**config.mk**
```make
export PLATFORM = asap7
export DESIGN_NAME = pq_request_frontend
export DESIGN_NICKNAME = d
export VERILOG_FILES = /design/src/rtl/pq_frontend_pkg.sv /design/src/rtl/pq_key_fifo.sv /design/src/rtl/pq_request_frontend.sv
export SDC_FILE = /design/constraint.sdc
export NUM_CORES = 1
export LEC_CHECK = 0
export ABC_AREA = 1
export BUFFER_PORTS_ARGS = -buffer_cell BUFx4_ASAP7_75t_R
export CAP_MARGIN = 30
export CORE_ASPECT_RATIO = 1.4
export CORE_UTILIZATION = 57
export CORNER = WC
export DETAILED_ROUTE_END_ITERATION = 10
export PLACE_DENSITY = 0.78
export SETUP_SLACK_MARGIN = 20.0
export SLEW_MARGIN = 20
export SYNTH_ARGS = -nofsm -noshare
export SYNTH_HDL_FRONTEND = slang
export SYNTH_SLANG_ARGS = --single-unit
```
**constraint.sdc**
```tcl
# times in ps, capacitances in fF
create_clock -name i_CLK -period 680 [get_ports i_CLK]
set_input_delay 136 -clock i_CLK [delete_from_list [all_inputs] [get_ports i_CLK]]
set_output_delay 136 -clock i_CLK [all_outputs]
set_load 5 [all_outputs]
```
**src/rtl/pq_frontend_pkg.sv**
```systemverilog
// Shared types for the priority-queue request front-end: the per-cycle
// command issued to the queue and its mapping onto the queue's wrt/read pins.
package pq_frontend_pkg;

    typedef enum logic [1:0] {
        CMD_IDLE    = 2'd0,
        CMD_PUSH    = 2'd1,
        CMD_POP     = 2'd2,
        CMD_REPLACE = 2'd3
    } cmd_e;

    typedef struct packed {
        logic wrt;
        logic read;
    } pq_ctl_t;

    // Map a command onto the queue's {wrt, read} pins. Without a standalone
    // enqueue, a push is a replace into the empty head (wrt and read together).
    function automatic pq_ctl_t cmd_encode(input cmd_e cmd, input logic enq_ena);
        pq_ctl_t ctl;
        ctl = '{wrt: 1'b0, read: 1'b0};
        case (cmd)
            CMD_PUSH:    ctl = '{wrt: 1'b1, read: !enq_ena};
            CMD_POP:     ctl = '{wrt: 1'b0, read: 1'b1};
            CMD_REPLACE: ctl = '{wrt: 1'b1, read: 1'b1};
            default:     ctl = '{wrt: 1'b0, read: 1'b0};
        endcase
        return ctl;
    endfunction

endpackage

```
**src/rtl/pq_key_fifo.sv**
```systemverilog
// Synchronous first-word-fall-through FIFO buffering pushed keys until the
// arbiter can hand them to the priority queue.
module pq_key_fifo #(
    parameter int DATA_WIDTH = 16,
    parameter int FIFO_DEPTH = 4
) (
    input  logic                  clk,
    input  logic                  rst_n,
    input  logic                  wr_en,
    input  logic [DATA_WIDTH-1:0] wr_data,
    input  logic                  rd_en,
    output logic                  full,
    output logic                  empty,
    output logic [DATA_WIDTH-1:0] head
);

    localparam int AW = $clog2(FIFO_DEPTH);
    localparam int CW = AW + 1;
    localparam logic [CW-1:0] DEPTH_C = CW'(FIFO_DEPTH);

    logic [DATA_WIDTH-1:0] mem [FIFO_DEPTH];
    logic [AW-1:0]         wr_ptr;
    logic [AW-1:0]         rd_ptr;
    logic [CW-1:0]         count;
    logic                  do_wr;
    logic                  do_rd;

    assign full  = (count == DEPTH_C);
    assign empty = (count == '0);
    assign head  = mem[rd_ptr];
    assign do_wr = wr_en && !full;
    assign do_rd = rd_en && !empty;

    // Storage write; the pointer wraps naturally because the depth is a power of two.
    // NOTE: the storage array is deliberately left out of reset -- count alone says which entries are live.
    always_ff @(posedge clk) begin
        if (do_wr) begin
            mem[wr_ptr] <= wr_data;
        end
    end

    // Pointer and occupancy bookkeeping, cleared by the synchronous reset.
    always_ff @(posedge clk) begin
        if (!rst_n) begin
            wr_ptr <= '0;
            rd_ptr <= '0;
            count  <= '0;
        end else begin
            if (do_wr) wr_ptr <= wr_ptr + AW'(1);
            if (do_rd) rd_ptr <= rd_ptr + AW'(1);
            case ({do_wr, do_rd})
                2'b10:   count <= count + CW'(1);
                2'b01:   count <= count - CW'(1);
                default: count <= count;
            endcase
        end
    end

endmodule

```
**src/rtl/pq_request_frontend.sv**
```systemverilog
// Front-end for the register-array priority queue: buffers pushed keys,
// arbitrates one queue command per cycle (replace > push > pop > idle),
// returns popped heads on a registered response channel and discards key 0.
module pq_request_frontend
    import pq_frontend_pkg::*;
#(
    parameter int DATA_WIDTH = 16,
    parameter int QUEUE_SIZE = 4,
    parameter int ENQ_ENA    = 0,
    parameter int FIFO_DEPTH = 4
) (
    input  logic                  i_CLK,
    input  logic                  i_RSTn,
    input  logic                  i_push_valid,
    output logic                  o_push_ready,
    input  logic [DATA_WIDTH-1:0] i_push_data,
    input  logic                  i_pop_valid,
    output logic                  o_pop_ready,
    output logic                  o_resp_valid,
    input  logic                  i_resp_ready,
    output logic [DATA_WIDTH-1:0] o_resp_data,
    output logic                  o_pq_wrt,
    output logic                  o_pq_read,
    output logic [DATA_WIDTH-1:0] o_pq_data,
    input  logic                  i_pq_full,
    input  logic                  i_pq_empty,
    input  logic [DATA_WIDTH-1:0] i_pq_head,
    output logic                  o_zero_drop
);

    localparam logic ENQ_C = (ENQ_ENA != 0);

    logic                  fifo_full;
    logic                  fifo_empty;
    logic [DATA_WIDTH-1:0] fifo_head;
    logic                  push_accept;
    logic                  fifo_wr;
    logic                  key_issue;
    logic                  slot_free;
    logic                  resp_load;
    cmd_e                  cmd;
    pq_ctl_t               ctl;

    assign o_push_ready = !fifo_full;
    assign push_accept  = i_push_valid && o_push_ready;
    // Key 0 marks an empty queue slot, so it is accepted but never stored.
    assign fifo_wr      = push_accept && (i_push_data != '0);
    assign slot_free    = !o_resp_valid || i_resp_ready;

    pq_key_fifo #(
        .DATA_WIDTH(DATA_WIDTH),
        .FIFO_DEPTH(FIFO_DEPTH)
    ) u_key_fifo (
        .clk    (i_CLK),
        .rst_n  (i_RSTn),
        .wr_en  (fifo_wr),
        .wr_data(i_push_data),
        .rd_en  (key_issue),
        .full   (fifo_full),
        .empty  (fifo_empty),
        .head   (fifo_head)
    );

    // Issue arbiter: pick at most one queue command from the sampled queue status.
    // NOTE: cmd gets a default before any branch so no path leaves it unassigned (no latch).
    always_comb begin
        cmd = CMD_IDLE;
        if (i_pop_valid && !fifo_empty && !i_pq_empty && slot_free) begin
            cmd = CMD_REPLACE;
        end else if (!fifo_empty && !i_pq_full && (ENQ_C || i_pq_empty)) begin
            cmd = CMD_PUSH;
        end else if (i_pop_valid && !i_pq_empty && slot_free) begin
            cmd = CMD_POP;
        end
    end

    assign ctl         = cmd_encode(cmd, ENQ_C);
    assign key_issue   = (cmd == CMD_PUSH) || (cmd == CMD_REPLACE);
    assign resp_load   = (cmd == CMD_POP)  || (cmd == CMD_REPLACE);
    assign o_pq_wrt    = ctl.wrt;
    assign o_pq_read   = ctl.read;
    assign o_pq_data   = key_issue ? fifo_head : '0;
    assign o_pop_ready = resp_load;

    // Response register: capture the queue head on a pop, hold until the consumer takes it.
    // NOTE: sequential state uses non-blocking assignments so every flop samples pre-edge values.
    always_ff @(posedge i_CLK) begin
        if (!i_RSTn) begin
            o_resp_valid <= 1'b0;
            o_resp_data  <= '0;
        end else if (resp_load) begin
            o_resp_valid <= 1'b1;
            o_resp_data  <= i_pq_head;
        end else if (i_resp_ready) begin
            o_resp_valid <= 1'b0;
        end
    end

    // One-cycle pulse flagging that an accepted key 0 was discarded.
    always_ff @(posedge i_CLK) begin
        if (!i_RSTn) begin
            o_zero_drop <= 1'b0;
        end else begin
            o_zero_drop <= push_accept && (i_push_data == '0);
        end
    end

    // The queue can never report full and empty together for a non-zero capacity.
    assert property (@(posedge i_CLK) disable iff (!i_RSTn)
        (QUEUE_SIZE == 0) || !(i_pq_full && i_pq_empty));

endmodule

```
==> results of run 1 <==
## cells by family (layout without fill, tap and decap cells)
group,after synthesis,count (layout),share of synthesized area
and+or+nand+nor,126,126,0.178
buffers and inverters,124,180,0.118
DFF,91,91,0.419
xor gates and xnor gates,1,1,0.00253
AOI/OAI and AO/OA,173,173,0.283
## per-layer routing
metal	track usage	share of wire	up-vias
M3	0.177	0.50	191
M2	0.180	0.38	2240
M5	0.0378	0.041	0
M7	0	0	-
M4	0.0294	0.079	43
M1	-	-	1742
M6	0	0	0
## power groups by stage
stage	clock (mW)	combinational (mW)	sequential, mW
after global routing	0.0963	0.191	0.228
after global placement	0	0.179	0.230
final	0.0920	0.181	0.225
after floorplan	0	0.157	0.228
after CTS	0.0927	0.182	0.225
after detailed placement	0	0.181	0.231
## cells in the mapped netlist (4+ instances only)
cell,count,area [um^2]
AO21x1,52,4.55
INVx1,77,3.37
OAI21x1,35,4.08
OA21x2,51,5.21
NAND2x1,47,4.11
OA211x2,16,1.87
DFFHQNx1,91,26.5
NOR2x1,49,4.29
BUFx2,33,2.41
AOI21x1,19,2.22
AND3x1,4,0.350
OR3x1,19,1.66
BUFx6f,7,1.02
## final cells by class
| type | instances | area (um^2) | area share |
|---|---|---|---|
| Clock buffer | 15 | 2.26 | 0.0310 |
| Clock inverter | 1 | 0.0729 | 0.000998 |
| Inverter | 78 | 3.47 | 0.0475 |
| Multi-Input combinational cell | 300 | 29.4 | 0.402 |
| Sequential cell | 91 | 26.6 | 0.364 |
| Tap cell | 90 | 2.62 | 0.0359 |
| Timing Repair Buffer | 86 | 8.68 | 0.119 |
## worst max-delay path: stages, from the launching register on
cell      delay (ps)
DFFHQNx1         107
NAND2x1           41
INVx1             39
NAND2x1           35
OAI21x1           32
INVx3             45
OA21x2            45
BUFx4             42
## worst paths after layout
| check | start | endpoint | slack (ps) | cells past startpoint |
|---|---|---|---|---|
| setup reg to reg | u_key_fifo.count[0] | u_key_fifo.mem[3][7] | 191 | 7 |
| hold / removal | i_push_data[4] | u_key_fifo.mem[3][4] | 85 | 2 |
| setup / recovery | u_key_fifo.count[0] | o_pq_data[0] | 63 | 7 |
| hold reg to reg | u_key_fifo.mem[1][1] | u_key_fifo.mem[1][1] | 100 | 3 |
## cells in the final DEF (no fill, tap or decap), types with 4 or more instances in the layout
| master | netlist | final |
|---|---|---|
| DFFHQNx1 | 91 | 90 |
| BUFx4 | 0 | 85 |
| INVx1 | 77 | 75 |
| AO21x1 | 52 | 52 |
| OA21x2 | 51 | 51 |
| NOR2x1 | 49 | 49 |
| NAND2x1 | 47 | 47 |
| OAI21x1 | 35 | 35 |
| AOI21x1 | 19 | 19 |
| OR3x1 | 19 | 19 |
| OA211x2 | 16 | 16 |
| BUFx2 | 33 | 9 |
| AND3x1 | 4 | 4 |
## state kept, by name, summed over array words and instances (netlist names), named ones only
| register | count |
|---|---|
| o_resp_data | 16 |
| o_resp_valid | 1 |
| o_zero_drop | 1 |
| u_key_fifo.count | 3 |
| u_key_fifo.mem | 64 |
| u_key_fifo.rd_ptr | 2 |
| u_key_fifo.wr_ptr | 2 |
## stage by stage
stage                     area (um^2)  hold WS [ps]
after floorplan                  63.4          95.1
after CTS                        73.0          83.8
after global routing             73.0          79.5
after global placement           70.7          98.8
after detailed placement         70.7          99.7
final                            73.0          85.4
## repair_timing
item                                    4_1_cts  5_1_grt
gates resized for setup                       1        1
endpoints found under the setup margin       17       12
pin swaps                                     0        0
==> impl_metrics.toml, run 1 <==
[clocking]
numCtsBuffers = 9
clock_latency_ps = 93
clockBufferDepth = 2
cts.sinks = 91
tritoncts = "done"
clkTransAtPathRegs_ps = 41
htree_num_levels = 3
ctsHoldBuffers = 0
root_buffer = "BUFx4"
cts_setup_buffers = 0

[logic_synthesis]
ys_warn_count = 1
ys_types = 23
syn_nets = 554
synthFlopType = "DFFHQNx1"
ys_seq_elements = 91
synth_seq_area_share = 0.419
synth.avg_cell_area_um2 = 0.123
synth_cells = 515
async_reset_ff_frac = 0
netlist_area_um2 = 63.4

[finish]
diodes = 0
nets = 605
syn_to_final_growth_pct = 15.2
stdcell_count = 661
finish.utilization = 0.679
drive_above_1_share = 0.313
n_fill_cell = 601

[routing]
m3_length_um = 532
avgViaCountPerCell = 6.38
wire_per_inst_um = 1.62
totalWireLength_mm = 1.07
via_count = 4216
route.detailed.drc = 0
wl_m4_um = 85
ant_nets = 0
wl_m2_um = 410
drt_iter0_drc = 84
drt_first_pass_iters = 3

[setup_path]
path_class = "reg -> out"
arrival_ps = 481
worst_setup_path_end_kind = "output port"
critPathLaunchType = "flop"
crit_required_ps = 544
worstPathMaxFanout = 17

[floorplanning]
initial_core_util = 0.589
die_h_um = 14.5
die_width_um = 10.9
pin_count = 77
die-area_um2 = 158
row_count = 45
coreArea_um2 = 108

[grt]
grt_pass1_vias = 4190
grt_start_max_net_pins = 34
gr-total-overflow = 0
grt_pass1_wl_mm = 1.82
gr-usage-all-layers = 0.0871

[timing]
setup_viol = 0
finalSetupTns_ps = 0
finClkSkew_ps = 5.90
final-max-slew-violation-count = 0
hold_viol = 0
fin_crit_sh = 0.908
layout_setup_ws_ps = 62.6
rsz0062_at_grt = "false"
finalCriticalPeriod_ps = 617
max_slew_margin = 0.277
tightestPinTransition_ps = 231
max_freq_ghz = 1.62

[power]
p_sw_frac = 0.311
p_sw_uw = 155
seq_power_share = 0.452
power_density_mw_per_mm2 = 6830
peakVddDrop_uv = 1820
p_clk_frac = 0.184
combinationalPowerShare = 0.364
power_uw = 498
power.leakage_nw = 902
p_int_uw = 342

[placement]
routabilityCongestion = 0.538
dpl.cell_count = 645
place_ws_ps = 80.6
dpl.hpwl_um = 763
io_buffers = 76

[job]
cap_violations = 0

[outcome]
status = "finished clean"

[hold_path]
hold_class = "in -> reg"
(Power assumes the default switching activity.)
==> run 2: changes to the inputs <==
--- a/config.mk
+++ b/config.mk
@@ -13,6 +13,7 @@
 export CORNER = WC
 export DETAILED_ROUTE_END_ITERATION = 10
 export PLACE_DENSITY = 0.78
+export RECOVER_POWER = 50
 export SETUP_SLACK_MARGIN = 20.0
 export SLEW_MARGIN = 20
 export SYNTH_ARGS = -nofsm -noshare
==> impl_metrics.toml, run 2 (same netlist as run 1, synthesis figures left out) <==
[timing]
final-max-slew-violation-count = 32
finClkSkew_ps = 5.82
rsz0062_at_grt = "false"
finalSetupTns_ps = 0
tightestPinTransition_ps = 436
setup_viol = 0
finalCriticalPeriod_ps = 619
hold_viol = 0
max_freq_ghz = 1.61
fin_crit_sh = 0.911
max_slew_margin = -0.363

[routing]
drt_iter0_drc = 82
drt_first_pass_iters = 3
totalWireLength_mm = 1.07
route.detailed.drc = 0
avgViaCountPerCell = 6.37
wire_per_inst_um = 1.62
ant_nets = 0
via_count = 4211

[finish]
regMostFlops = "u_key_fifo.mem"
nets = 605
design_area_um2 = 72.9
stdcell_count = 661
syn_to_final_growth_pct = 15.0
largest_reg_flops = 64
layout_commonest_cell = "DFFHQNx1"
reg.largest.list = "u_key_fifo.mem: 64 flops, o_resp_data: 16 flops, u_key_fifo.count: 3 flops"
diodes = 0
n_fill_cell = 603
drive_above_1_share = 0.310
final_cell_mix = "DFFHQNx1, BUFx4, INVx1, AO21x1, OA21x2"

[job]
cap_violations = 0

[power]
peakVddDrop_uv = 1830
power.leakage_nw = 899
power_density_mw_per_mm2 = 6840

[floorplanning]
coreArea_um2 = 108
pin_count = 77
row_count = 45
die_h_um = 14.5
initial_core_util = 0.589
die-area_um2 = 158
die_width_um = 10.9

[setup_path]
crit_slowest_cell = "DFFHQNx1"
path_cells = "BUFx5 -> AO21x1 -> AOI21x1 -> OA21x2 -> BUFx4"
crit_required_ps = 544
arrival_ps = 483
path_class = "reg -> out"
critPathMaxStageDelay_ps = 147
worst-path-buf-inv = 2
path_delay_family = "flip-flops"
worst_setup_path_end_kind = "output port"
critPathLaunchType = "flop"
worstPathMaxFanout = 20

[clocking]
clkTransAtPathRegs_ps = 41
clockBufferDepth = 2
cts_setup_buffers = 0
cts.sinks = 91
tritoncts = "done"
root_buffer = "BUFx4"
numCtsBuffers = 9
clock_latency_ps = 92
htree_num_levels = 3

[placement]
placed_cell_area_um2 = 70.7
dpl.cell_count = 645
routabilityCongestion = 0.538
io_buffers = 76
dpl.hpwl_um = 763

[grt]
grt_pass1_wl_mm = 1.82
gr-usage-all-layers = 0.0871
grt_pass1_vias = 4190
grt_start_max_net_pins = 34
gr-total-overflow = 0

[hold_path]
hold_class = "in -> reg"

[outcome]
status = "complete, but fails checks"
violations = "slew limit"
## run 2: cell count changes in the layout (fill, tap and decap cells not counted)
cell / delta
AND3x1: +1
AND3x4: -1
INVx1: +1
INVx2: -1
## run 2: final timing paths
kind	start	to	slack, ps	cells after the start
setup reg to reg	u_key_fifo.count[0]	u_key_fifo.mem[2][1]	102	6
hold / removal	i_push_data[4]	u_key_fifo.mem[3][4]	85	2
hold reg to reg	u_key_fifo.mem[1][1]	u_key_fifo.mem[1][1]	100	3
setup / recovery	flop	o_pq_data[15]	61	5
## run 2: metrics by stage
| step | util | power (mW) | hold WS [ps] | setup WS, ps |
|---|---|---|---|---|
| 6_report | 0.677 | 0.499 | 85.4 | 60.7 |
| 5_1_grt | 0.677 | 0.515 | 79.5 | 34.1 |
| 4_1_cts | 0.678 | 0.500 | 83.8 | 43.7 |
| 3_5_place_dp | 0.657 | 0.412 | 99.7 | 80.6 |
| 3_3_place_gp | 0.657 | 0.409 | 98.8 | 84.3 |
| 2_1_floorplan | - | 0.385 | 95.1 | 99.0 |
## run 2: worst register-to-register path, stage delays in order (launching register included)
cell	delay (ps)
DFFHQNx1	107
NAND2x1	41
OAI21x1	26
AOI21x1	52
AND3x1	232
NOR2x1	72
AO21x1	45
## run 2: power by group
part / internal, mW / leakage, nW / total, mW / switching (mW)
clock network: 0.0513 / 43.7 / 0.0923 / 0.0409
registers: 0.200 / 270 / 0.225 / 0.0246
logic: 0.0911 / 586 / 0.181 / 0.0896
total: 0.343 / 899 / 0.499 / 0.155
## run 2: area by class of cell
cell class / count / area, um^2 / area share
tap: 90 / 2.62 / 0.0360
clock buffer: 15 / 2.26 / 0.0310
sequential: 91 / 26.6 / 0.364
multi-input combinational: 300 / 29.2 / 0.401
timing repair buffer: 86 / 8.68 / 0.119
inverter: 78 / 3.46 / 0.0474
clock inverter: 1 / 0.0729 / 0.00100
## run 2: timing repair
action                                  4_1_cts  5_1_grt
gates resized for setup                       1        1
endpoints found under the setup margin       17       12
hold buffers                                  0        0
## run 2: per-layer routing
metal  GRT usage  wire (um)
M5        0.0378         44
M7             0          0
M2         0.180        411
M4        0.0294         87
M3         0.177        531
M6             0          0
==> run 3: changes to the inputs <==
--- a/config.mk
+++ b/config.mk
@@ -9,10 +9,10 @@
 export BUFFER_PORTS_ARGS = -buffer_cell BUFx4_ASAP7_75t_R
 export CAP_MARGIN = 30
 export CORE_ASPECT_RATIO = 1.4
-export CORE_UTILIZATION = 57
+export CORE_UTILIZATION = 52
 export CORNER = WC
 export DETAILED_ROUTE_END_ITERATION = 10
-export PLACE_DENSITY = 0.78
+export PLACE_DENSITY = 0.75
 export RECOVER_POWER = 50
 export SETUP_SLACK_MARGIN = 20.0
 export SLEW_MARGIN = 20
==> constraint.sdc (replaced) <==
# times in ps, capacitances in fF
create_clock -name i_CLK -period 520 [get_ports i_CLK]
set_input_delay 104 -clock i_CLK [delete_from_list [all_inputs] [get_ports i_CLK]]
set_output_delay 104 -clock i_CLK [all_outputs]
set_load 1 [all_outputs]
==> impl_metrics.toml, run 3 (same netlist as run 1, synthesis figures left out) <==
[outcome]
status = "finished clean"

[clocking]
root_buffer = "BUFx4"
clkTransAtPathRegs_ps = 41
ctsHoldBuffers = 0
numCtsBuffers = 9
htree_num_levels = 3
tritoncts = "done"
cts.sinks = 91
clockBufferDepth = 2
clock_latency_ps = 92

[floorplanning]
initial_core_util = 0.526
row_count = 48
die_width_um = 11.3
coreArea_um2 = 120
pin_count = 77
die-area_um2 = 171
die_h_um = 15.1

[finish]
n_fill_cell = 650
largest_reg_flops = 64
nets = 614
stdcell_count = 675
drive_above_1_share = 0.326
multi_input_area_um2 = 29.4
layout_commonest_cell = "DFFHQNx1"
reg.largest.list = "u_key_fifo.mem: 64 flops, o_resp_data: 16 flops, u_key_fifo.count: 3 flops"
final_cell_mix = "DFFHQNx1, INVx1, BUFx4, AO21x1, OA21x2"
diodes = 0
regMostFlops = "u_key_fifo.mem"
register_area_um2 = 26.6
syn_to_final_growth_pct = 17.5

[timing]
finalCriticalPeriod_ps = 515
max_freq_ghz = 1.94
rsz0062_at_grt = "true"
fin_crit_sh = 0.991
setup_viol = 0
tightestPinTransition_ps = 128
layout_setup_ws_ps = 4.53
hold_viol = 0
max_slew_margin = 0.601
final-max-slew-violation-count = 0
finClkSkew_ps = 5.33

[placement]
dpl.cell_count = 652
place_ws_ps = 26.7
dpl.hpwl_um = 755
io_buffers = 76
routabilityCongestion = 0.525

[routing]
drt_first_pass_iters = 4
ant_nets = 0
drt_iter0_drc = 62
totalWireLength_mm = 1.12
avgViaCountPerCell = 6.21
wire_per_inst_um = 1.66
via_count = 4189
route.detailed.drc = 0

[grt]
grt_pass1_wl_mm = 1.86
grt_start_max_net_pins = 33
gr-usage-all-layers = 0.0847
gr-total-overflow = 0
grt_pass1_vias = 4272

[power]
power_density_mw_per_mm2 = 8550
peakVddDrop_uv = 2480
power.leakage_nw = 953

[setup_path]
worstPathMaxFanout = 8
worst_setup_path_end_kind = "output port"
critPathLaunchType = "flop"
path_class = "reg -> out"
critPathMaxStageDelay_ps = 96
path_cells = "NAND2x1 -> INVx2 -> NAND2x2 -> OAI21x1 -> INVx2 -> BUFx6f -> OA21x2 -> BUFx6f"
crit_slowest_cell = "DFFHQNx1"
arrival_ps = 411
crit_required_ps = 416

[job]
cap_violations = 0

[hold_path]
hold_class = "in -> reg"
==> run 3: cell types whose count changed in the layout (fill, tap and decap cells not counted), moves of 2 or more <==
cell,before,now
BUFx6f,2,21
BUFx4,85,68
BUFx2,9,13
BUFx3,0,3
BUFx4f,1,3
INVx1,76,74
INVx2,1,3
INVx3,2,0
==> run 3: final timing paths <==
check	depth (start not counted)	slack, ps	endpoint	start
worst max-delay path	8	5	o_pq_data[13]	u_key_fifo.count[1]
worst min-delay path	2	53	u_key_fifo.mem[3][13]	i_push_data[13]
worst max register to register	9	65	u_key_fifo.mem[1][2]	u_key_fifo.count[1]
worst min register to register	3	100	u_key_fifo.mem[0][15]	u_key_fifo.mem[0][15]
==> run 3: stage by stage <==
| step | cell area [um^2] | power, mW | setup TNS, ps | hold slack (ps) | util |
|---|---|---|---|---|---|
| after floorplan | 63.4 | 0.487 | 0 | 95.1 | - |
| after global placement | 70.9 | 0.520 | 0 | 98.2 | 0.589 |
| after detailed placement | 70.9 | 0.524 | 0 | 99.5 | 0.589 |
| after CTS | 74.3 | 0.637 | -173 | 51.9 | 0.617 |
| after global routing | 74.5 | 0.659 | -292 | 47.2 | 0.619 |
| final | 74.5 | 0.636 | 0 | 53.4 | 0.619 |
==> run 3: repair_timing <==
action / 4_1_cts / 5_1_grt
cloned: 2 / 0
pin swaps: 1 / 1
endpoints found under the setup margin: 17 / 18
resized for setup: 44 / 5
setup buffers: 5 / 1
==> run 3: layout make-up <==
cell class,instances,share of cell area
Tap cell,96,0.0376
Clock buffer,15,0.0255
Inverter,78,0.0470
Sequential cell,91,0.357
Timing Repair Buffer,95,0.138
Multi-Input combinational cell,300,0.395
==> run 3: critical path: cells and delay by family (launching register included) <==
family,cells,cell delay [ps]
DFF,1,96
and+or+nand+nor,2,54
AOI/OAI and AO/OA,2,61
buffers and inverters,4,107
==> run 3: layer usage <==
metal  track usage  wire length [um]
M7               0                 0
M4          0.0355               108
M6               0                 0
M5          0.0310                38
M3           0.176               566
M2           0.170               409
==> run 3: where the power goes <==
group / switching, mW / internal (mW) / total, mW
Combinational: 0.108 / 0.131 / 0.240
Sequential: 0.0316 / 0.262 / 0.294
Clock: 0.0501 / 0.0528 / 0.103
Total: 0.190 / 0.445 / 0.636
